Note: the PDK is modified. The flow below ran on IHP SG13G2 with a modified .lib file, in which the cells' delays, pin capacitances and power were randomly rescaled. The results are therefore not those of the original IHP SG13G2. The other PDK files (.lef, .gds, wire RC) are unchanged.

[src/rtl/mips_pkg.sv]
`default_nettype none
// +----------------------------------------------------------------------+
// | mips_pkg : shared types and constants for the stall controller.      |
// | Revision : 1.0                                                       |
// +----------------------------------------------------------------------+
package mips_pkg;

    localparam int c_DEFAULT_MUL_CYCLES = 4;
    localparam int c_DEFAULT_DIV_CYCLES = 32;
    localparam int c_CNT_W              = 6;

    typedef enum logic [0:0] {
        RUN     = 1'b0,
        MD_BUSY = 1'b1
    } md_state_t;

endpackage
`default_nettype wire

[src/rtl/pipeline_stall_controller_if.sv]
`default_nettype none
// +----------------------------------------------------------------------+
// | pipeline_stall_controller_if : ID/EX hazard inputs and the pipeline  |
// | control outputs. Revision : 1.0                                      |
// +----------------------------------------------------------------------+
interface pipeline_stall_controller_if;

    logic [4:0]  i_id_rs;
    logic [4:0]  i_id_rt;
    logic        i_id_uses_rt;
    logic        i_id_uses_hilo;
    logic        i_id_md_op;
    logic        i_id_md_div;
    logic [4:0]  i_ex_rd;
    logic        i_ex_memRead;
    logic        i_ex_branch_taken;
    logic        i_ex_jump;
    logic        o_pc_en;
    logic        o_ifid_en;
    logic        o_ifid_flush;
    logic        o_idex_flush;
    logic        o_md_start;
    logic        o_md_busy;
    logic [15:0] o_stall_cnt;

    modport slave (
        input  i_id_rs, i_id_rt, i_id_uses_rt, i_id_uses_hilo, i_id_md_op,
               i_id_md_div, i_ex_rd, i_ex_memRead, i_ex_branch_taken, i_ex_jump,
        output o_pc_en, o_ifid_en, o_ifid_flush, o_idex_flush, o_md_start,
               o_md_busy, o_stall_cnt
    );

    modport master (
        output i_id_rs, i_id_rt, i_id_uses_rt, i_id_uses_hilo, i_id_md_op,
               i_id_md_div, i_ex_rd, i_ex_memRead, i_ex_branch_taken, i_ex_jump,
        input  o_pc_en, o_ifid_en, o_ifid_flush, o_idex_flush, o_md_start,
               o_md_busy, o_stall_cnt
    );

endinterface
`default_nettype wire

[src/rtl/pipeline_stall_controller_md_latency_counter.sv]
`default_nettype none
// +----------------------------------------------------------------------+
// | md_latency_counter : loadable down-counter timing the HI/LO unit.    |
// | Revision : 1.0                                                       |
// +----------------------------------------------------------------------+
module md_latency_counter
    import mips_pkg::*;
#(
    parameter int CNT_W = c_CNT_W
) (
    input  wire logic             i_clk,
    input  wire logic             i_rst_n,
    input  wire logic             i_load,
    input  wire logic [CNT_W-1:0] i_load_value,
    input  wire logic             i_dec,
    output logic                  o_last
);

    logic [CNT_W-1:0] r_count;

    always_ff @(posedge i_clk) begin
        if (!i_rst_n) begin
            r_count <= '0;
        end else if (i_load) begin
            r_count <= i_load_value;
        end else if (i_dec && (r_count != '0)) begin
            r_count <= r_count - CNT_W'(1);
        end
    end

    assign o_last = (r_count == CNT_W'(1));

endmodule
`default_nettype wire

[src/rtl/pipeline_stall_controller.sv]
`default_nettype none
// +----------------------------------------------------------------------+
// | pipeline_stall_controller : load-use / HI-LO hazard stalls, redirect |
// | flushes and mult/div latency tracking. Revision : 1.0                |
// +----------------------------------------------------------------------+
module pipeline_stall_controller
    import mips_pkg::*;
#(
    parameter int MUL_CYCLES = c_DEFAULT_MUL_CYCLES,
    parameter int DIV_CYCLES = c_DEFAULT_DIV_CYCLES
) (
    input  wire logic              i_clk,
    input  wire logic              i_rst_n,
    pipeline_stall_controller_if.slave bus
);

    localparam logic [c_CNT_W-1:0] c_MUL_LOAD = c_CNT_W'(MUL_CYCLES);
    localparam logic [c_CNT_W-1:0] c_DIV_LOAD = c_CNT_W'(DIV_CYCLES);

    md_state_t   r_state;
    md_state_t   w_state_next;
    logic [15:0] r_stall_cnt;
    logic        w_lu;
    logic        w_rd;
    logic        w_mh;
    logic        w_busy;
    logic        w_last;
    logic        w_load;
    logic        w_dec;
    logic        w_pc_en;
    logic        w_ifid_en;
    logic        w_ifid_flush;
    logic        w_idex_flush;
    logic        w_md_start;

    assign w_lu = bus.i_ex_memRead && (bus.i_ex_rd != 5'd0) &&
                  ((bus.i_ex_rd == bus.i_id_rs) ||
                   (bus.i_id_uses_rt && (bus.i_ex_rd == bus.i_id_rt)));
    assign w_rd   = bus.i_ex_branch_taken || bus.i_ex_jump;
    assign w_busy = (r_state == MD_BUSY);
    assign w_mh   = w_busy && (bus.i_id_uses_hilo || bus.i_id_md_op);

    always_comb begin
        w_pc_en      = 1'b1;
        w_ifid_en    = 1'b1;
        w_ifid_flush = 1'b0;
        w_idex_flush = 1'b0;
        w_md_start   = 1'b0;
        w_load       = 1'b0;
        w_dec        = 1'b0;
        w_state_next = r_state;
        if (!i_rst_n) begin
            w_pc_en      = 1'b0;
            w_ifid_en    = 1'b0;
            w_ifid_flush = 1'b1;
            w_idex_flush = 1'b1;
        end else begin
            if (w_rd) begin
                w_ifid_flush = 1'b1;
                w_idex_flush = 1'b1;
            end else if (w_mh || w_lu) begin
                w_pc_en      = 1'b0;
                w_ifid_en    = 1'b0;
                w_idex_flush = 1'b1;
            end
            // A redirect never aborts an operation already in flight.
            case (r_state)
                RUN: begin
                    if (bus.i_id_md_op && !w_rd && !w_lu) begin
                        w_md_start   = 1'b1;
                        w_load       = 1'b1;
                        w_state_next = MD_BUSY;
                    end
                end
                MD_BUSY: begin
                    w_dec = 1'b1;
                    if (w_last) begin
                        w_state_next = RUN;
                    end
                end
                default: w_state_next = RUN;
            endcase
        end
    end

    always_ff @(posedge i_clk) begin
        if (!i_rst_n) begin
            r_state <= RUN;
        end else begin
            r_state <= w_state_next;
        end
    end

    always_ff @(posedge i_clk) begin
        if (!i_rst_n) begin
            r_stall_cnt <= '0;
        end else if (!w_pc_en && (r_stall_cnt != 16'hFFFF)) begin
            r_stall_cnt <= r_stall_cnt + 16'd1;
        end
    end

    md_latency_counter #(
        .CNT_W (c_CNT_W)
    ) u_md_latency_counter (
        .i_clk        (i_clk),
        .i_rst_n      (i_rst_n),
        .i_load       (w_load),
        .i_load_value (bus.i_id_md_div ? c_DIV_LOAD : c_MUL_LOAD),
        .i_dec        (w_dec),
        .o_last       (w_last)
    );

    assign bus.o_pc_en      = w_pc_en;
    assign bus.o_ifid_en    = w_ifid_en;
    assign bus.o_ifid_flush = w_ifid_flush;
    assign bus.o_idex_flush = w_idex_flush;
    assign bus.o_md_start   = w_md_start;
    assign bus.o_md_busy    = w_busy && i_rst_n;
    assign bus.o_stall_cnt  = r_stall_cnt;

endmodule
`default_nettype wire

[src/flat_wrapper.sv]
// flat-port wrapper written by rule: the top's interface ports become plain ports
module pipeline_stall_controller_flat import mips_pkg::*;
#(
    parameter int MUL_CYCLES = c_DEFAULT_MUL_CYCLES,
    parameter int DIV_CYCLES = c_DEFAULT_DIV_CYCLES
)
  (i_clk, i_rst_n, bus_i_id_rs, bus_i_id_rt, bus_i_id_uses_rt, bus_i_id_uses_hilo, bus_i_id_md_op, bus_i_id_md_div, bus_i_ex_rd, bus_i_ex_memRead, bus_i_ex_branch_taken, bus_i_ex_jump, bus_o_pc_en, bus_o_ifid_en, bus_o_ifid_flush, bus_o_idex_flush, bus_o_md_start, bus_o_md_busy, bus_o_stall_cnt);
  pipeline_stall_controller_if bus_i ();
  input  wire logic i_clk;
  input  wire logic i_rst_n;
  input wire logic [$bits(bus_i.i_id_rs)-1:0] bus_i_id_rs;
  input wire logic [$bits(bus_i.i_id_rt)-1:0] bus_i_id_rt;
  input wire logic [$bits(bus_i.i_id_uses_rt)-1:0] bus_i_id_uses_rt;
  input wire logic [$bits(bus_i.i_id_uses_hilo)-1:0] bus_i_id_uses_hilo;
  input wire logic [$bits(bus_i.i_id_md_op)-1:0] bus_i_id_md_op;
  input wire logic [$bits(bus_i.i_id_md_div)-1:0] bus_i_id_md_div;
  input wire logic [$bits(bus_i.i_ex_rd)-1:0] bus_i_ex_rd;
  input wire logic [$bits(bus_i.i_ex_memRead)-1:0] bus_i_ex_memRead;
  input wire logic [$bits(bus_i.i_ex_branch_taken)-1:0] bus_i_ex_branch_taken;
  input wire logic [$bits(bus_i.i_ex_jump)-1:0] bus_i_ex_jump;
  output wire logic [$bits(bus_i.o_pc_en)-1:0] bus_o_pc_en;
  output wire logic [$bits(bus_i.o_ifid_en)-1:0] bus_o_ifid_en;
  output wire logic [$bits(bus_i.o_ifid_flush)-1:0] bus_o_ifid_flush;
  output wire logic [$bits(bus_i.o_idex_flush)-1:0] bus_o_idex_flush;
  output wire logic [$bits(bus_i.o_md_start)-1:0] bus_o_md_start;
  output wire logic [$bits(bus_i.o_md_busy)-1:0] bus_o_md_busy;
  output wire logic [$bits(bus_i.o_stall_cnt)-1:0] bus_o_stall_cnt;
  assign bus_i.i_id_rs = bus_i_id_rs;
  assign bus_i.i_id_rt = bus_i_id_rt;
  assign bus_i.i_id_uses_rt = bus_i_id_uses_rt;
  assign bus_i.i_id_uses_hilo = bus_i_id_uses_hilo;
  assign bus_i.i_id_md_op = bus_i_id_md_op;
  assign bus_i.i_id_md_div = bus_i_id_md_div;
  assign bus_i.i_ex_rd = bus_i_ex_rd;
  assign bus_i.i_ex_memRead = bus_i_ex_memRead;
  assign bus_i.i_ex_branch_taken = bus_i_ex_branch_taken;
  assign bus_i.i_ex_jump = bus_i_ex_jump;
  assign bus_o_pc_en = bus_i.o_pc_en;
  assign bus_o_ifid_en = bus_i.o_ifid_en;
  assign bus_o_ifid_flush = bus_i.o_ifid_flush;
  assign bus_o_idex_flush = bus_i.o_idex_flush;
  assign bus_o_md_start = bus_i.o_md_start;
  assign bus_o_md_busy = bus_i.o_md_busy;
  assign bus_o_stall_cnt = bus_i.o_stall_cnt;
  pipeline_stall_controller #(.MUL_CYCLES(MUL_CYCLES), .DIV_CYCLES(DIV_CYCLES)) u_core (.i_clk(i_clk), .i_rst_n(i_rst_n), .bus(bus_i));
endmodule
[config.mk]
export PLATFORM = ihp-sg13g2
export DESIGN_NAME = pipeline_stall_controller_flat
export DESIGN_NICKNAME = d
export VERILOG_FILES = /design/src/rtl/mips_pkg.sv /design/src/rtl/pipeline_stall_controller_if.sv /design/src/rtl/pipeline_stall_controller_md_latency_counter.sv /design/src/rtl/pipeline_stall_controller.sv /design/src/flat_wrapper.sv
export SDC_FILE = /design/constraint.sdc
export NUM_CORES = 1
export LEC_CHECK = 0
export BUFFER_PORTS_ARGS = -buffer_cell sg13g2_buf_1
export CAP_MARGIN = 20
export CELL_PAD_IN_SITES_DETAIL_PLACEMENT = 0
export CELL_PAD_IN_SITES_GLOBAL_PLACEMENT = 1
export CORE_MARGIN = 25
export CORE_UTILIZATION = 44
export DETAILED_ROUTE_END_ITERATION = 7
export GPL_ROUTABILITY_DRIVEN = 0
export LIB_FILES = /design/modified/sg13g2_stdcell_typ_1p20V_25C.lib
export PLACE_DENSITY = 0.84
export SYNTH_ARGS = -nofsm -noshare
export SYNTH_HDL_FRONTEND = slang
export SYNTH_HIERARCHICAL = 1
export SYNTH_SLANG_ARGS = --single-unit
[constraint.sdc]
create_clock -name i_clk -period 5.02 [get_ports i_clk]
set_input_delay 0.753 -clock i_clk [delete_from_list [all_inputs] [get_ports i_clk]]
set_output_delay 0.753 -clock i_clk [all_outputs]
set_load 0.02 [all_outputs]
[ihp-sg13g2_excerpts/config.mk]
# Some lines of ihp-sg13g2/config.mk
# A value set with ?= is a default, which the design's own settings replace.
export DONT_USE_CELLS += \
sg13g2_lgcp_1 \
sg13g2_sighold \
sg13g2_slgcp_1 \
sg13g2_dfrbp_2
export IO_PLACER_V ?= Metal2
export IO_PLACER_H ?= Metal3
export MIN_ROUTING_LAYER    ?= Metal2
export MAX_ROUTING_LAYER    ?= Metal5
[ihp-sg13g2_excerpts/tech.lef]
# Some lines of ihp-sg13g2/lef/sg13g2_tech.lef
LAYER Metal2
  TYPE ROUTING ;
  DIRECTION VERTICAL ;
  PITCH 0.48 ;
  WIDTH 0.20 ;
END Metal2
LAYER Metal3
  TYPE ROUTING ;
  DIRECTION HORIZONTAL ;
  PITCH 0.42 ;
  WIDTH 0.20 ;
END Metal3
LAYER Metal4
  TYPE ROUTING ;
  DIRECTION VERTICAL ;
  PITCH 0.48 ;
  WIDTH 0.20 ;
END Metal4
LAYER Metal5
  TYPE ROUTING ;
  DIRECTION HORIZONTAL ;
  PITCH 0.42 ;
  WIDTH 0.20 ;
END Metal5
# Some lines of ihp-sg13g2/lef/sg13g2_stdcell.lef
SITE CoreSite
  CLASS CORE ;
  SIZE 0.48 BY 3.78 ;
END CoreSite
[ihp-sg13g2_excerpts/setRC.tcl]
# Some lines of ihp-sg13g2/setRC.tcl
# kohm/um and pF/um, for estimates until the routed wires are extracted.
set_layer_rc -layer Metal2 -resistance 2.53519E-03 -capacitance 1.69121E-04
set_layer_rc -layer Metal3 -resistance 1.54329E-03 -capacitance 1.82832E-04
set_layer_rc -layer Metal4 -resistance 6.31424E-04 -capacitance 1.66454E-04
set_layer_rc -layer Metal5 -resistance 6.84051E-04 -capacitance 8.57431E-05
set_wire_rc -signal -resistance 2.07259E-03 -capacitance 1.73072E-04
set_wire_rc -clock -resistance 2.48603E-03 -capacitance 1.44812E-04
[ihp-sg13g2_excerpts/modified/cells.lib]
/* Modified .lib (not the original IHP SG13G2 values) */
/* Excerpt of the modified library that the flow read. It holds, for a selection of cell families,
   the type with the most instances after synthesis (run 1). It also covers part of the worst setup
   path after layout (run 1). Some of that path's arcs have their delay table, with only the index
   points near the path's slews and loads. Where several tables fit an arc's edges, the slowest sets
   its delay; tables that set no delay on this path are left out. Further tables are examples, with
   their first few index points only. Other cells, attributes and tables are omitted. */
/* /design/modified/sg13g2_stdcell_typ_1p20V_25C.lib (modified) */
library (sg13g2_stdcell_typ_1p20V_25C) {
  delay_model : table_lookup;
  capacitive_load_unit (1,pf);
  leakage_power_unit : "1pW";
  time_unit : "1ns";
  voltage_unit : "1V";
  input_threshold_pct_fall : 50;
  input_threshold_pct_rise : 50;
  nom_voltage : 1.2;
  output_threshold_pct_fall : 50;
  output_threshold_pct_rise : 50;
  slew_lower_threshold_pct_fall : 20;
  slew_lower_threshold_pct_rise : 20;
  slew_upper_threshold_pct_fall : 80;
  slew_upper_threshold_pct_rise : 80;
  power_lut_template (POWER_7x7ds1) {
    variable_1 : input_transition_time;
    variable_2 : total_output_net_capacitance;
  }
  lu_table_template (TIMING_DELAY_7x7ds1) {
    variable_1 : input_net_transition;
    variable_2 : total_output_net_capacitance;
  }
  power_lut_template (passive_POWER_7x1ds1) {
    variable_1 : input_transition_time;
  }
  cell (sg13g2_a21oi_1) {
    area : 9.072;
    cell_leakage_power : 89.2921;
    pin (Y) {
      direction : "output";
      function : "!((A1*A2)+B1)";
      timing () {
        related_pin : "A2";
        timing_sense : negative_unate;
        timing_type : combinational;
        cell_fall (TIMING_DELAY_7x7ds1) {
          index_1 ("0.3294, 0.6408");
          index_2 ("0.001, 0.0234, 0.039");
          values ( \
            "0.18728, 0.415399, 0.53455", \
            "0.244211, 0.548269, 0.693672" \
          );
        }
      }
      internal_power () {
        related_pin : "B1";
        rise_power (POWER_7x7ds1) {
          index_1 ("0.0186, 0.0966");
          index_2 ("0.001, 0.0234, 0.039");
          values ( \
            "0.00233707, 0.00280336, 0.00276035", \
            "0.00227512, 0.00254401, 0.00259406" \
          );
        }
      }
    }
    pin (A1) {
      direction : "input";
      capacitance : 0.00217002;
    }
    pin (A2) {
      direction : "input";
      capacitance : 0.00219563;
    }
    pin (B1) {
      direction : "input";
      capacitance : 0.00207237;
    }
  }
  cell (sg13g2_a22oi_1) {
    area : 10.8486;
    pin (Y) {
      direction : "output";
      function : "!((A1*A2)+(B1*B2))";
      timing () {
        related_pin : "B1";
        timing_sense : negative_unate;
        timing_type : combinational;
        when : "(A1 * !A2)";
        cell_fall (TIMING_DELAY_7x7ds1) {
          index_1 ("0.174, 0.3294");
          index_2 ("0.001, 0.0234, 0.039");
          values ( \
            "0.128392, 0.320156, 0.42777", \
            "0.162105, 0.402437, 0.52331" \
          );
        }
      }
    }
    pin (A1) {
      direction : "input";
      capacitance : 0.0022346;
    }
    pin (A2) {
      direction : "input";
      capacitance : 0.0022289;
    }
    pin (B1) {
      direction : "input";
      capacitance : 0.00218727;
    }
    pin (B2) {
      direction : "input";
      capacitance : 0.00217108;
    }
  }
  cell (sg13g2_and2_1) {
    area : 9.072;
    cell_leakage_power : 125.225;
    pin (X) {
      direction : "output";
      function : "(A*B)";
      timing () {
        related_pin : "A";
        timing_sense : positive_unate;
        timing_type : combinational;
        cell_rise (TIMING_DELAY_7x7ds1) {
          index_1 ("0.0186, 0.0966, 0.174");
          index_2 ("0.001, 0.0234, 0.039");
          values ( \
            "0.0914905, 0.186413, 0.246723", \
            "0.135912, 0.232178, 0.292383", \
            "0.165063, 0.262469, 0.322986" \
          );
        }
      }
    }
    pin (A) {
      direction : "input";
      capacitance : 0.00180522;
    }
    pin (B) {
      direction : "input";
      capacitance : 0.00180065;
    }
  }
  cell (sg13g2_buf_1) {
    area : 7.2576;
    cell_leakage_power : 87.1504;
    pin (X) {
      direction : "output";
      function : "A";
      timing () {
        related_pin : "A";
        timing_sense : positive_unate;
        timing_type : combinational;
        cell_fall (TIMING_DELAY_7x7ds1) {
          index_1 ("0.0186, 0.0966, 0.174");
          index_2 ("0.001, 0.0234, 0.039");
          values ( \
            "0.0948569, 0.194204, 0.256993", \
            "0.153866, 0.255845, 0.318753", \
            "0.189758, 0.294235, 0.35734" \
          );
        }
      }
    }
    pin (A) {
      direction : "input";
      capacitance : 0.00185598;
    }
  }
  cell (sg13g2_dfrbpq_1) {
    area : 48.9888;
    cell_leakage_power : 617.724;
    pin (Q) {
      direction : "output";
      function : "IQ";
      timing () {
        related_pin : "CLK";
        timing_sense : non_unate;
        timing_type : rising_edge;
        cell_rise (TIMING_DELAY_7x7ds1) {
          index_1 ("0.0186, 0.0966");
          index_2 ("0.001, 0.0234");
          values ( \
            "0.228216, 0.323472", \
            "0.283069, 0.379165" \
          );
        }
      }
    }
    pin (CLK) {
      direction : "input";
      capacitance : 0.00252041;
      internal_power () {
        rise_power (passive_POWER_7x1ds1) {
          index_1 ("0.0186, 0.0966");
          values ( \
            "0.00784323, 0.00756895" \
          );
        }
      }
    }
    pin (D) {
      direction : "input";
      capacitance : 0.00129185;
    }
    pin (RESET_B) {
      direction : "input";
      capacitance : 0.00462886;
    }
    ff (IQ,IQN) {
      clear : "RESET_B'";
      clocked_on : "CLK";
      next_state : "D";
    }
  }
  cell (sg13g2_inv_1) {
    area : 5.4432;
    cell_leakage_power : 51.0326;
    pin (Y) {
      direction : "output";
      function : "!(A)";
      timing () {
        related_pin : "A";
        timing_sense : negative_unate;
        timing_type : combinational;
        cell_rise (TIMING_DELAY_7x7ds1) {
          index_1 ("0.0186, 0.0966");
          index_2 ("0.001, 0.0234");
          values ( \
            "0.0355769, 0.146872", \
            "0.0689118, 0.220366" \
          );
        }
      }
    }
    pin (A) {
      direction : "input";
      capacitance : 0.00237998;
    }
  }
  cell (sg13g2_mux2_1) {
    area : 18.144;
    cell_leakage_power : 206.925;
    pin (X) {
      direction : "output";
      function : "(!S*A0)+(S*A1)";
      timing () {
        related_pin : "A0";
        timing_sense : positive_unate;
        timing_type : combinational;
        cell_rise (TIMING_DELAY_7x7ds1) {
          index_1 ("0.0186, 0.0966, 0.174");
          index_2 ("0.001, 0.0234, 0.039");
          values ( \
            "0.0917597, 0.173782, 0.225339", \
            "0.133007, 0.215416, 0.267085", \
            "0.161076, 0.244522, 0.296357" \
          );
        }
      }
    }
    pin (A0) {
      direction : "input";
      capacitance : 0.00189077;
    }
    pin (A1) {
      direction : "input";
      capacitance : 0.00196153;
    }
    pin (S) {
      direction : "input";
      capacitance : 0.00343421;
    }
  }
  cell (sg13g2_nand3_1) {
    area : 9.072;
    cell_leakage_power : 106.365;
    pin (Y) {
      direction : "output";
      function : "!(A*B*C)";
      timing () {
        related_pin : "A";
        timing_sense : negative_unate;
        timing_type : combinational;
        cell_rise (TIMING_DELAY_7x7ds1) {
          index_1 ("0.0186, 0.0966, 0.174");
          index_2 ("0.001, 0.0234");
          values ( \
            "0.0281805, 0.0983259", \
            "0.0542236, 0.145605", \
            "0.0671468, 0.183175" \
          );
        }
      }
    }
    pin (A) {
      direction : "input";
      capacitance : 0.00224622;
    }
    pin (B) {
      direction : "input";
      capacitance : 0.0023474;
    }
    pin (C) {
      direction : "input";
      capacitance : 0.00232375;
    }
  }
  cell (sg13g2_nor2_1) {
    area : 7.2576;
    cell_leakage_power : 103.654;
    pin (Y) {
      direction : "output";
      function : "!(A+B)";
    }
    pin (A) {
      direction : "input";
      capacitance : 0.00291905;
    }
    pin (B) {
      direction : "input";
      capacitance : 0.0028023;
    }
  }
  cell (sg13g2_nor4_1) {
    area : 10.8864;
    pin (Y) {
      direction : "output";
      function : "!(A+B+C+D)";
      timing () {
        related_pin : "B";
        timing_sense : negative_unate;
        timing_type : combinational;
        cell_rise (TIMING_DELAY_7x7ds1) {
          index_1 ("0.0186, 0.0966");
          index_2 ("0.001, 0.0234");
          values ( \
            "0.193093, 0.6574", \
            "0.236701, 0.703146" \
          );
        }
      }
    }
    pin (A) {
      direction : "input";
      capacitance : 0.00286728;
    }
    pin (B) {
      direction : "input";
      capacitance : 0.00288288;
    }
    pin (C) {
      direction : "input";
      capacitance : 0.00285344;
    }
    pin (D) {
      direction : "input";
      capacitance : 0.00271929;
    }
  }
  cell (sg13g2_o21ai_1) {
    area : 9.072;
    cell_leakage_power : 125.374;
    pin (Y) {
      direction : "output";
      function : "!((A1+A2)*B1)";
      timing () {
        related_pin : "A1";
        timing_sense : negative_unate;
        timing_type : combinational;
        cell_rise (TIMING_DELAY_7x7ds1) {
          index_1 ("0.174, 0.3294, 0.6408");
          index_2 ("0.0234, 0.039");
          values ( \
            "0.363219, 0.501503", \
            "0.428187, 0.572276", \
            "0.536362, 0.698529" \
          );
        }
      }
      internal_power () {
        related_pin : "B1";
        rise_power (POWER_7x7ds1) {
          index_1 ("0.0186, 0.0966");
          index_2 ("0.001, 0.0234");
          values ( \
            "0.0012083, 0.00157471", \
            "0.00109887, 0.00140631" \
          );
        }
      }
    }
    pin (A1) {
      direction : "input";
      capacitance : 0.00232637;
    }
    pin (A2) {
      direction : "input";
      capacitance : 0.00230501;
    }
    pin (B1) {
      direction : "input";
      capacitance : 0.00221464;
    }
  }
  cell (sg13g2_or2_1) {
    area : 9.072;
    cell_leakage_power : 118.342;
    pin (X) {
      direction : "output";
      function : "(A+B)";
      timing () {
        related_pin : "A";
        timing_sense : positive_unate;
        timing_type : combinational;
        cell_rise (TIMING_DELAY_7x7ds1) {
          index_1 ("0.0186, 0.0966, 0.174");
          index_2 ("0.001, 0.0234, 0.039");
          values ( \
            "0.0614397, 0.133352, 0.180694", \
            "0.101948, 0.174431, 0.22183", \
            "0.128072, 0.201502, 0.248857" \
          );
        }
      }
    }
    pin (A) {
      direction : "input";
      capacitance : 0.00239469;
    }
    pin (B) {
      direction : "input";
      capacitance : 0.00222821;
    }
  }
  cell (sg13g2_tiehi) {
    area : 7.2576;
    cell_leakage_power : 73.7439;
    pin (L_HI) {
      direction : "output";
      function : "1";
    }
  }
  cell (sg13g2_xor2_1) {
    area : 14.5152;
    cell_leakage_power : 144.157;
    pin (X) {
      direction : "output";
      function : "(A^B)";
      timing () {
        related_pin : "B";
        timing_sense : positive_unate;
        timing_type : combinational;
        when : "!A";
        cell_fall (TIMING_DELAY_7x7ds1) {
          index_1 ("0.0186, 0.0966");
          index_2 ("0.001, 0.0234");
          values ( \
            "0.0914899, 0.16032", \
            "0.126761, 0.197223" \
          );
        }
      }
    }
    pin (A) {
      direction : "input";
      capacitance : 0.00499838;
    }
    pin (B) {
      direction : "input";
      capacitance : 0.00446798;
    }
  }
}
The following results are with the modified .lib, not the original.
# Word level (Yosys, flattened, before mapping)
# Index checks and enable logic that the tools add are counted.
# totals
mem_bits_ro	0
out_inout_bits	22
latchBits	0
input_bits	24
ramBits	0
regBits	23
n_memories	0
# classes
shifts	0
n_mux	18
magnitude_cmp	0
n_mul	0
addsub	2
bitwise_logic	1
n_reduce_logical	19
n_eq_ne	4
n_div	0
# ops
op	count
$mux 6	3
$add 16x1->16 const B	1
$ne 16x16->1 const B	1
$mux 1	14
$eq 5x5->1	2
$logic_and 1x1->1	9
$eq 6x1->1 const B	1
$reduce_bool 6->1	1
$sub 6x1->6 const B	1
$reduce_bool 5->1	1
$logic_or 1x1->1	4
$logic_not 1->1	3
$pmux 1 s2	1
$reduce_bool 2->1	1
$not 1->1	1

# Longest topological paths before layout
# Gate-level depths: netlist (run 1).
# depth
word_depth	10
mapped_depth	8

# Cells and area by module
# Netlist (run 1), hierarchy kept.
# by_module_without_submodules
module	seq_area_each_um2	instances	area_per_inst_um2	cells_each
pipeline_stall_controller	832.8	1	2053.9	139
md_latency_counter	293.9	1	662.2	46

# Worst setup path after synthesis (run 1)
# OpenSTA, ideal clock, no wires.
# synth_timing
kind	input to output
from	input bus_i_id_rt[4]
to	output bus_o_pc_en
slack_ns	1.975
t_arrival_ns	2.292
n_path_buf	2
path_stages	7
path_cell_list	xor2_1 nor4_1 a22oi_1 o21ai_1 buf_2 a21oi_1 buf_1
# synth_between
elab_chain_cells	8
# synth_rtl
item	line	rtl
start, declared	flat_wrapper.sv:12	input wire logic [$bits(bus_i.i_id_rt)-1:0] bus_i_id_rt;
$eq 5x5->1	pipeline_stall_controller.sv:38	(bus.i_id_uses_rt && (bus.i_ex_rd == bus.i_id_rt)));
$logic_and 1x1->1	pipeline_stall_controller.sv:38	
$logic_or 1x1->1	pipeline_stall_controller.sv:37	((bus.i_ex_rd == bus.i_id_rs) ||
$logic_and 1x1->1	pipeline_stall_controller.sv:36	assign w_lu = bus.i_ex_memRead && (bus.i_ex_rd != 5'd0) &&
$logic_or 1x1->1	pipeline_stall_controller.sv:61	end else if (w_mh || w_lu) begin
$mux 1 (3 in series)	-	
end, declared	flat_wrapper.sv:21	output wire logic [$bits(bus_i.o_pc_en)-1:0] bus_o_pc_en;
# Every way passes these cells.

# Worst setup path in the final report (run 1)
# layout_timing
from	input bus_i_ex_rd[2]
to	output bus_o_ifid_en
# layout_between
elab_chain_cells	8
# layout_rtl
item	line	rtl
start, declared	flat_wrapper.sv:17	input wire logic [$bits(bus_i.i_ex_rd)-1:0] bus_i_ex_rd;
$eq 5x5->1	pipeline_stall_controller.sv:38	
$logic_and 1x1->1	pipeline_stall_controller.sv:38	
$logic_or 1x1->1	pipeline_stall_controller.sv:37	
$logic_and 1x1->1 (*)	pipeline_stall_controller.sv:36	
$logic_or 1x1->1 (*)	pipeline_stall_controller.sv:61	
$mux 1 (*)	pipeline_stall_controller.sv:61	
$mux 1 (*)	pipeline_stall_controller.sv:58	if (w_rd) begin
$mux 1 (*)	pipeline_stall_controller.sv:52	if (!i_rst_n) begin
end, declared	flat_wrapper.sv:22	output wire logic [$bits(bus_i.o_ifid_en)-1:0] bus_o_ifid_en;
# Every way passes the cells marked *; elsewhere a longest branch is shown, timed or not.

# Use of the excerpt's cells after synthesis (run 1)
# synth_cells_by_type
cell_type	count	area_um2
dfrbpq_1	23	1126.7
a21oi_1	18	163.3
inv_1	18	98.0
o21ai_1	15	136.1
nand3_1	12	108.9
and2_1	11	99.8
nor2_1	11	79.8
xor2_1	9	130.6
mux2_1	4	72.6
or2_1	4	36.3
nor4_1	3	32.7
buf_1	3	21.8
a22oi_1	2	21.7
tiehi	2	14.5
other types (18)	50	573.4
all cells	185	2716.1

# Cell delays on the worst setup path of the routed design (run 1)
# Loads are pin plus wire capacitance. Wire resistance can move a delay away from a plain table lookup.
# layout_path_start
kind	input to output
input_arrival_ns	0.7530
# layout_arcs
cell_type	pins	edge_in_out	input_wire_delay_ns	input_slew_ns	load_cap_pF	arc_delay_ns	out_arrival_ns
buf_1	A->X	fall->fall	0.0001	0.0001	0.0142	0.1392	0.8922
xor2_1	B->X	fall->fall	0.0001	0.0936	0.0040	0.1348	1.0271
nor4_1	B->Y	fall->rise	0.0000	0.0685	0.0043	0.2896	1.3168
a22oi_1	B1->Y	rise->fall	0.0000	0.2411	0.0137	0.2636	1.5804
o21ai_1	A1->Y	fall->rise	0.0002	0.2002	0.0255	0.3926	1.9732
a21oi_1	A2->Y	rise->fall	0.0005	0.3611	0.0061	0.2469	2.2206
buf_1	A->X	fall->fall	0.0001	0.1508	0.0234	0.2824	2.5030
# layout_path_end
t_arrival_ns	2.5034
t_required_ns	4.2670
slack_ns	1.7636

The following results are with the modified .lib, not the original.
==> results of run 1 <==
## cell usage in the layout, fill, tap and decap left out, types with 2 or more instances in the layout
cell      Yosys  final
and2_1       11     11
nand2_1       4      4
nor4_1        3      3
nand4_1       5      5
nor3_1        6      6
nor2_2        2      2
or2_1         4      4
and3_1        2      2
nand3_1      12     12
buf_4         0      5
a221oi_1      2      2
tiehi         2     23
tielo         1      4
buf_1         3     51
inv_1        18     19
xnor2_1       2      2
a22oi_1       2      2
a21oi_1      18     18
nand2b_2      2      2
o21ai_1      15     15
or4_1         3      3
nand2b_1      2      2
dfrbpq_1     23     23
xor2_1        9      9
nor2_1       11     11
a21o_1        8      8
mux2_1        4      4
and4_1        3      3
nor2b_1       3      3
## path summary, 6_finish.rpt
kind / startpoint / slack [ps] / cells past startpoint / to
hold / removal: u_core/bus.o_stall_cnt[15] / 540 / 2 / u_core/bus.o_stall_cnt[15]
setup / recovery: bus_i_ex_rd[2] / 1760 / 7 / bus_o_ifid_en
setup reg to reg: u_core/bus.o_stall_cnt[2] / 2850 / 6 / u_core/bus.o_stall_cnt[5]
hold reg to reg: u_core/bus.o_stall_cnt[15] / 540 / 2 / u_core/bus.o_stall_cnt[15]
## routing by layer
layer   track usage  wire length [microns]  vias to the layer above
Metal1            -                      -                      793
Metal2        0.136                   3340                      604
Metal3       0.0709                   2090                       19
Metal4            0                    105                        0
Metal5            0                      0                        -
## final cells by class
type | instances | area [sq um]
clock buffer | 5 | 72.6
clock inverter | 1 | 5.44
fill | 365 | 2580
inverter | 18 | 98.0
multi-input combinational | 136 | 1430
sequential | 23 | 1130
tie | 27 | 196
timing repair buffer | 51 | 370
## sequential cells by signal, summed over array words and instances, names as in the netlist
signal and flops:
u_core/bus.o_stall_cnt 16, u_core/u_md_latency_counter/r_count 6, u_core/r_state 1
## tightest hold or removal path, stage by stage (launching register included)
cell and delay [ps]:
dfrbpq_1 290, inv_1 80, a21oi_1 110
## metrics by stage
step	hold WS (ps)	cell area [sq um]	instances	power [W]	setup WS, ps
after floorplan	483	2890	209	0.000200	1980
after CTS	541	3300	261	0.000283	1730
after global placement	513	3220	255	0.000211	1880
after global routing	601	3300	261	0.000295	1530
after detailed placement	507	3220	255	0.000211	1790
final	544	3300	261	0.000281	1760
## power groups by stage
stage	combinational [W]	sequential [W]	clock, W
6_report	0.0000300	0.000177	0.0000737
4_1_cts	0.0000298	0.000177	0.0000765
2_1_floorplan	0.0000187	0.000181	0
3_5_place_dp	0.0000295	0.000182	0
5_1_grt	0.0000346	0.000177	0.0000835
3_3_place_gp	0.0000300	0.000181	0
## cell families (layout without fill, tap and decap cells)
kind of cell,count (synthesis),count (layout),share of synthesized area
AND/OR/NAND/NOR,76,76,0.275
flip-flops,23,23,0.415
multiplexers,4,4,0.0267
XOR/XNOR,11,11,0.0588
AO/OA/AOI/OAI,45,45,0.166
other,3,27,0.00802
buffers and inverters,23,75,0.0508
==> results.toml, run 1 <==
[setup_path]
endpoint_kind = "output port"
slowest_stage = "o21ai_1"
path_max_fanout = 6
cp.arrival_ps = 2500
crit_top_cell = "buf_1"
required_ps = 4270
cp_cell_sequence = "buf_1 -> xor2_1 -> nor4_1 -> a22oi_1 -> o21ai_1 -> a21oi_1 -> buf_1"
criticalPathCategory = "in2out"
cp_top_family = "compound AO/OA/AOI/OAI gates"
crit_buf_inv = 2
worst_setup_path_start_kind = "input pin"
slowest_delay_ps = 390

[cts]
clkTransAtPathRegs_ps = 80
tritoncts = "built"
cts_max_path_buffers = 2
cts_inserted_buffers = 5
ctsHoldBuffers = 0
insertion_delay_ps = 370
cts_resized = 0
ctsRootBufferMaster = "buf_4"
cts.sink_count = 23
cts_setup_buffers = 0
htreeDepth = 2

[sta]
rsz0062_at_grt = "false"
slew_violations = 0
fmax_ghz = 0.307
setup_total_negative_slack_ps = 0
post-route-period-util = 0.649
drv_fanout = 0
min_period_ps = 3260
hold_violations = 0
skew_ps = 6.90
slew_headroom = 0.753
tightest_slew_ps = 619
setup_viol = 0

[cells_and_area]
final_util = 0.561
area_delta_synth_final_pct = 21.4
layout.nets = 286
num_antenna_cells = 0
drive_gt1_frac = 0.0421

[logic_synthesis]
ys_seq_area_frac = 0.415
synth-seq-cells = 23
synth-main-ff-cell = "dfrbpq_1"
yosys-top-cells-area = "dfrbpq_1, a21oi_1, o21ai_1"
avgSynthCellArea_sq_um = 14.7
yosys.area.top_type = "dfrbpq_1"
ys_types = 32
yosys.area.top_type_share = 0.415
synth_top_cells_by_count = "dfrbpq_1, a21oi_1, inv_1"
synthCells = 185
syn_area_sq_um = 2720
synth_most_common_cell = "dfrbpq_1"
ys.warnings.count = 5

[routing]
via_count = 1416
detail-route-antenna-nets = 0
drc_errors = 0
drt_iter0_drc = 56
first_pass_iters = 4
drt-total-wl_microns = 5530
routedWlPerCell_microns = 21.2
vias_per_cell = 5.43

[job]
maxCapViolCount = 0

[power]
combPwrFrac = 0.107
intPower_w = 0.000225
switching_share = 0.199
peakVddDrop_v = 0.000558
clock_power_share = 0.262
p_per_area_nw_per_um2 = 85.2
p_leak_nw = 201
p_seq_frac = 0.631
p_switching_w = 0.0000559

[floorplanning]
fp.coreArea_sq_um = 5880
dieArea_sq_um = 16500
dieHeight_microns = 129
die_w_microns = 129
fp-row-count = 20
n_tap_cell = 0
pin_count = 46
initial_core_util = 0.462

[global_route]
grt_pass1_wl_microns = 9060
grt_antenna_before_repair = 0
overflow = 0
grt_max_degree = 9
grtUsageTotal = 0.0498
grt_pass1_vias = 1456

[outcome]
status = "finished, final reports clean"

[min_path]
hold_path_class = "reg2reg"

[place]
hpwl_microns = 4510
io_buffers = 45
Note: power is estimated with default switching activity, not from simulation.
==> inputs of run 2 (changes only) <==
ABC_AREA = 1   (was unset)
CORE_UTILIZATION = 37   (was 44)
PLACE_DENSITY = 0.75   (was 0.84)
clock period = 2.9 ns   (was 5.02 ns; I/O delays follow)
The following results are with the modified .lib, not the original.
==> run 2 against run 1 <==
Global-route usage fell by 0.77 points; sequential share of layout area down 3.5 points; cell count grew 28%; synthesized area grew 13%; critical endpoint is now u_core/bus.o_stall_cnt[2]; largest cell class unchanged; largest power group unchanged.
==> results.toml, run 2 <==
[outcome]
status = "finished, final reports clean"

[setup_path]
slowest_stage = "dfrbpq_1"
ff2ff_path_depth = 13
endpoint_kind = "flop"
cp.arrival_ps = 2720
slowest_delay_ps = 340
required_ps = 3100
cp_cell_sequence = "nand3_1 -> inv_2 -> nand4_1 -> inv_2 -> nand4_1 -> inv_2 -> nand4_1 -> nor2b_2 -> nand4_1 -> buf_8 -> nand2_1 -> nand3_1 -> inv_1"
criticalPathCategory = "reg2reg"
reg2reg_slack_ps = 380
r2r-end = "u_core/bus.o_stall_cnt[2]"
reg2reg_from = "u_core/bus.o_stall_cnt[0]"
path_max_fanout = 7
crit_top_cell = "nand4_1"
worst_setup_path_start_kind = "flop"

[global_route]
grtUsageTotal = 0.0421
grt_antenna_before_repair = 0
grt_use_metal2 = 0.110
overflow = 0
grt_max_degree = 9
grt_pass1_wl_microns = 9390
grt.metal3_usage = 0.0636
grt_util_metal4 = 0
grt_pass1_vias = 1614
gr-max-usage-layer = "Metal2"

[logic_synthesis]
synth_top_cells_by_count = "nand2_1, inv_1, nand3_1"
synth-main-ff-cell = "dfrbpq_1"
ys.warnings.count = 5
synthCells = 251
ys_types = 26
avgSynthCellArea_sq_um = 12.2
syn_area_sq_um = 3070
synth-seq-cells = 23
yosys-top-cells-area = "dfrbpq_1, nand2_1, nand3_1"
synth_most_common_cell = "nand2_1"
ys_seq_area_frac = 0.367
yosys.area.top_type = "dfrbpq_1"
yosys.area.top_type_share = 0.367

[place]
hpwl_microns = 4970
io_buffers = 45

[sta]
rsz0062_at_grt = "false"
fmax_ghz = 0.396
hold_violations = 0
slew_headroom = 0.878
post-route-period-util = 0.870
setup_total_negative_slack_ps = 0
min_period_ps = 2520
drv_fanout = 0
slew_violations = 0
tightest_slew_ps = 306
setup_viol = 0
skew_ps = 6.55

[cells_and_area]
drive_gt1_frac = 0.0659
layout.nets = 359
area_delta_synth_final_pct = 19.5
num_antenna_cells = 0
final_cell_mix = "nand2_1, buf_1, inv_1, nand3_1"
largest_reg_flops = 16
final_util = 0.468
layout_commonest_cell = "nand2_1"
nFillCells = 523

[power]
intPower_w = 0.000404
peakVddDrop_v = 0.00113
combPwrFrac = 0.145
clock_power_share = 0.246
p_switching_w = 0.000113
p_per_area_nw_per_um2 = 141
p_leak_nw = 327
p_total_w = 0.000517
p_seq_frac = 0.609
switching_share = 0.218

[routing]
drt-total-wl_microns = 5910
drc_errors = 0
via_count = 1594
wl_metal2_microns = 3430
drt_iter0_drc = 65
routedWlPerCell_microns = 17.7
detail-route-antenna-nets = 0
wl_metal4_microns = 83
metal3WireLength_microns = 2390
first_pass_iters = 4
vias_per_cell = 4.77

[cts]
cts_inserted_buffers = 5
tritoncts = "built"
clkTransAtPathRegs_ps = 80
htreeDepth = 2
cts_max_path_buffers = 2
cts.sink_count = 23
insertion_delay_ps = 360
ctsRootBufferMaster = "buf_4"

[min_path]
worstHoldStart = "bus_i_id_md_div"
hold_path_class = "in2reg"
worstHoldPathCells = 5
min_to = "u_core/u_md_latency_counter/r_count[5]"

[floorplanning]
fp.coreArea_sq_um = 7850
initial_core_util = 0.392
fp-row-count = 23
die_w_microns = 141
n_tap_cell = 0
pin_count = 46
dieHeight_microns = 141
dieArea_sq_um = 19900

[job]
maxCapViolCount = 0
[run 2: cell types whose count changed in the layout (fill, tap and decap cells not counted), moves of 6 or more]
cell / change
a21o_1: -8
xor2_1: -8
inv_1: +30
xnor2_1: +13
and2_1: -11
o21ai_1: -6
nand2b_1: +6
buf_1: +7
inv_2: +8
nand3_1: +27
nand4_1: +6
a21oi_1: -17
nand2_1: +56
[run 2: worst max-delay path, delay by kind of cell, from the launching register on]
| kind | cells | cell delay, ps |
|---|---|---|
| DFF | 1 | 340 |
| and+or+nand+nor | 8 | 1380 |
| buffers and inverters | 5 | 640 |
[run 2: layout make-up]
cell class              instances  area (sq um)  share of cell area
multi-input cells             160          1470               0.400
flip-flops and latches         23          1130               0.307
repair buffers                 59           445               0.121
inverters                      59           359              0.0978
tie cells                      27           196              0.0534
clock buffers                   5          72.6              0.0198
clock inverters                 1          5.44             0.00148
[run 2: repair_timing]
item / 4_1_cts / 5_1_grt
hold buffers: 0 / 0
setup buffers: 0 / 3
resized for setup: 0 / 2
endpoints found under the setup margin: 0 / 7
endpoints found under the hold margin: 0 / 0
[run 2: logic make-up after synthesis]
family,count (synthesis),synth area share
xor gates and xnor gates,16,0.0756
DFF,23,0.367
and+or+nand+nor,134,0.372
other,3,0.00708
buffers and inverters,65,0.149
AOI/OAI and AO/OA,10,0.0295
[run 2: routing by layer]
metal   vias up  share of wire
Metal5        -              0
Metal4        0          0.014
Metal2      642           0.58
Metal3       21           0.40
Metal1      931              -
[run 2: power by group through the flow]
stage | Combinational [W] | Clock (W) | Sequential [W]
3_5_place_dp | 0.0000759 | 0 | 0.000322
3_3_place_gp | 0.0000760 | 0 | 0.000322
4_1_cts | 0.0000762 | 0.000137 | 0.000315
6_report | 0.0000752 | 0.000127 | 0.000315
2_1_floorplan | 0.0000487 | 0 | 0.000325
5_1_grt | 0.0000867 | 0.000151 | 0.000315
[run 2: worst max-delay path by stage]
stage,cells after the start,from,end,slack [ps]
floorplan,13,u_core/bus.o_stall_cnt[1],u_core/bus.o_stall_cnt[4],620
global placement,16,bus_i_ex_rd[4],u_core/bus.o_stall_cnt[7],400
detailed placement,13,u_core/bus.o_stall_cnt[0],u_core/bus.o_stall_cnt[2],310
CTS,13,u_core/bus.o_stall_cnt[0],u_core/bus.o_stall_cnt[2],260
global route,13,u_core/bus.o_stall_cnt[0],u_core/bus.o_stall_cnt[3],70
finish,13,u_core/bus.o_stall_cnt[0],u_core/bus.o_stall_cnt[2],380
[run 2: stage by stage]
stage	cell area (sq um)	instances	hold WS (ps)	setup slack, ps
2_1_floorplan	3250	275	399	625
6_report	3670	334	401	376
4_1_cts	3630	331	398	260
5_1_grt	3670	334	413	69.4
3_3_place_gp	3560	325	431	396
3_5_place_dp	3560	325	438	314
==> inputs of run 3 (changes only) <==
PLACE_DENSITY = 0.87   (was 0.75)
The following results are with the modified .lib, not the original.
==> run 3 against run 2 <==
Wire length rose by 6.2%; clock power rose by 5%; sequential power barely moved; worst hold slack got worse by 25 ps; sequential cell count did not move; design area fell by 0.99%; cell count fell by 0.90%.
==> results.toml, run 3 (same netlist as run 2, synthesis figures left out) <==
[cts]
cts_max_path_buffers = 2
cts.sink_count = 23
cts_resized = 0
ctsRootBufferMaster = "buf_4"
ctsHoldBuffers = 0
tritoncts = "built"
cts_inserted_buffers = 5
insertion_delay_ps = 380
clkTransAtPathRegs_ps = 90
cts_setup_buffers = 0
htreeDepth = 2

[sta]
min_period_ps = 2580
slew_headroom = 0.884
post-route-period-util = 0.890
drv_fanout = 0
slew_violations = 0
hold_violations = 0
tightest_slew_ps = 292
setup_viol = 0
rsz0062_at_grt = "false"
whs_ps = 377
skew_ps = 11.3
fmax_ghz = 0.387
setup_total_negative_slack_ps = 0

[routing]
dr.max_layer_used = "Metal5"
routedWlPerCell_microns = 18.9
drc_errors = 0
detail-route-antenna-nets = 0
drt-total-wl_microns = 6270
wl_metal2_microns = 3700
first_pass_iters = 4
metal3WireLength_microns = 2470
drt_iter0_drc = 87
via_count = 1663
wl_metal4_microns = 101
vias_per_cell = 5.02

[floorplanning]
n_tap_cell = 0
fp.coreArea_sq_um = 7850
die_w_microns = 141
dieArea_sq_um = 19900
fp-row-count = 23
pin_count = 46
initial_core_util = 0.392
dieHeight_microns = 141

[global_route]
grt_max_degree = 9
grt_antenna_before_repair = 0
grt_pass1_wl_microns = 10000
overflow = 0
grt_pass1_vias = 1626
grtUsageTotal = 0.0447

[cells_and_area]
drive_gt1_frac = 0.0665
layout.nets = 356
layout_commonest_cell = "nand2_1"
largest_reg_flops = 16
num_antenna_cells = 0
multiInputGateArea_sq_um = 1470
regArea_sq_um = 1130
area_delta_synth_final_pct = 18.3
final_cell_mix = "nand2_1, buf_1, inv_1, nand3_1"
nFillCells = 496

[place]
io_buffers = 45
hpwl_microns = 5190

[min_path]
hold_path_class = "in2reg"

[job]
maxCapViolCount = 0

[power]
p_switching_w = 0.000121
clock_power_share = 0.254
switching_share = 0.230
p_leak_nw = 338
combPwrFrac = 0.146
p_seq_frac = 0.600
p_per_area_nw_per_um2 = 144
intPower_w = 0.000404
peakVddDrop_v = 0.00157

[setup_path]
path_max_fanout = 8
criticalPathCategory = "reg2reg"
worst_setup_path_start_kind = "flop"
endpoint_kind = "flop"
required_ps = 3120
cp.arrival_ps = 2800

[outcome]
status = "finished, final reports clean"
-- run 3: cell types whose count changed in the layout (fill, tap and decap cells not counted) --
cell | before | now
buf_1 | 58 | 55
buf_2 | 0 | 1
buf_8 | 1 | 0
-- run 3: routing by layer --
layer	up-vias	global-route usage
Metal1	922	-
Metal2	716	0.123
Metal3	22	0.0632
Metal4	3	0
Metal5	-	0
-- run 3: critical path: stages, from the launching register on --
cell      delay [ps]
dfrbpq_1         340
nand3_1          130
inv_2             90
nand4_1          170
inv_2            110
nand4_1          240
inv_2             90
nand4_1          210
nor2b_2          200
nand4_1          250
buf_2            330
nand2_1           90
nand2_1           70
nand3_1           50
inv_1             60
-- run 3: through the flow --
stage	std cells	power, W	worst slack, ps	area, sq um	utilization
global placement	325	0.000397	477	3560	0.453
floorplan	275	0.000373	625	3250	-
global route	331	0.000556	4.32	3640	0.463
detailed placement	325	0.000398	330	3560	0.453
CTS	331	0.000530	257	3630	0.463
finish	331	0.000525	318	3640	0.463
-- run 3: final cells by class --
| class | count | share of cell area |
|---|---|---|
| clock buffer | 5 | 0.0200 |
| clock inverter | 1 | 0.00150 |
| inverter | 59 | 0.0988 |
| multi-input combinational | 160 | 0.404 |
| sequential | 23 | 0.310 |
| tie | 27 | 0.0539 |
| timing repair buffer | 56 | 0.112 |
-- run 3: power groups by stage --
stage	Combinational (W)	Sequential, W	Clock, W
5_1_grt	0.0000880	0.000315	0.000153
2_1_floorplan	0.0000487	0.000325	0
3_5_place_dp	0.0000761	0.000322	0
3_3_place_gp	0.0000751	0.000322	0
4_1_cts	0.0000766	0.000314	0.000139
6_report	0.0000766	0.000315	0.000133
-- run 3: path summary, 6_finish.rpt --
path	slack, ps	cells after the start	from	end
worst min register to register	490	2	u_core/r_state	u_core/r_state
worst max register to register	320	14	u_core/bus.o_stall_cnt[0]	u_core/bus.o_stall_cnt[2]
worst min-delay path	380	5	bus_i_id_md_div	u_core/u_md_latency_counter/r_count[5]
worst max-delay path	320	14	u_core/bus.o_stall_cnt[0]	u_core/bus.o_stall_cnt[2]
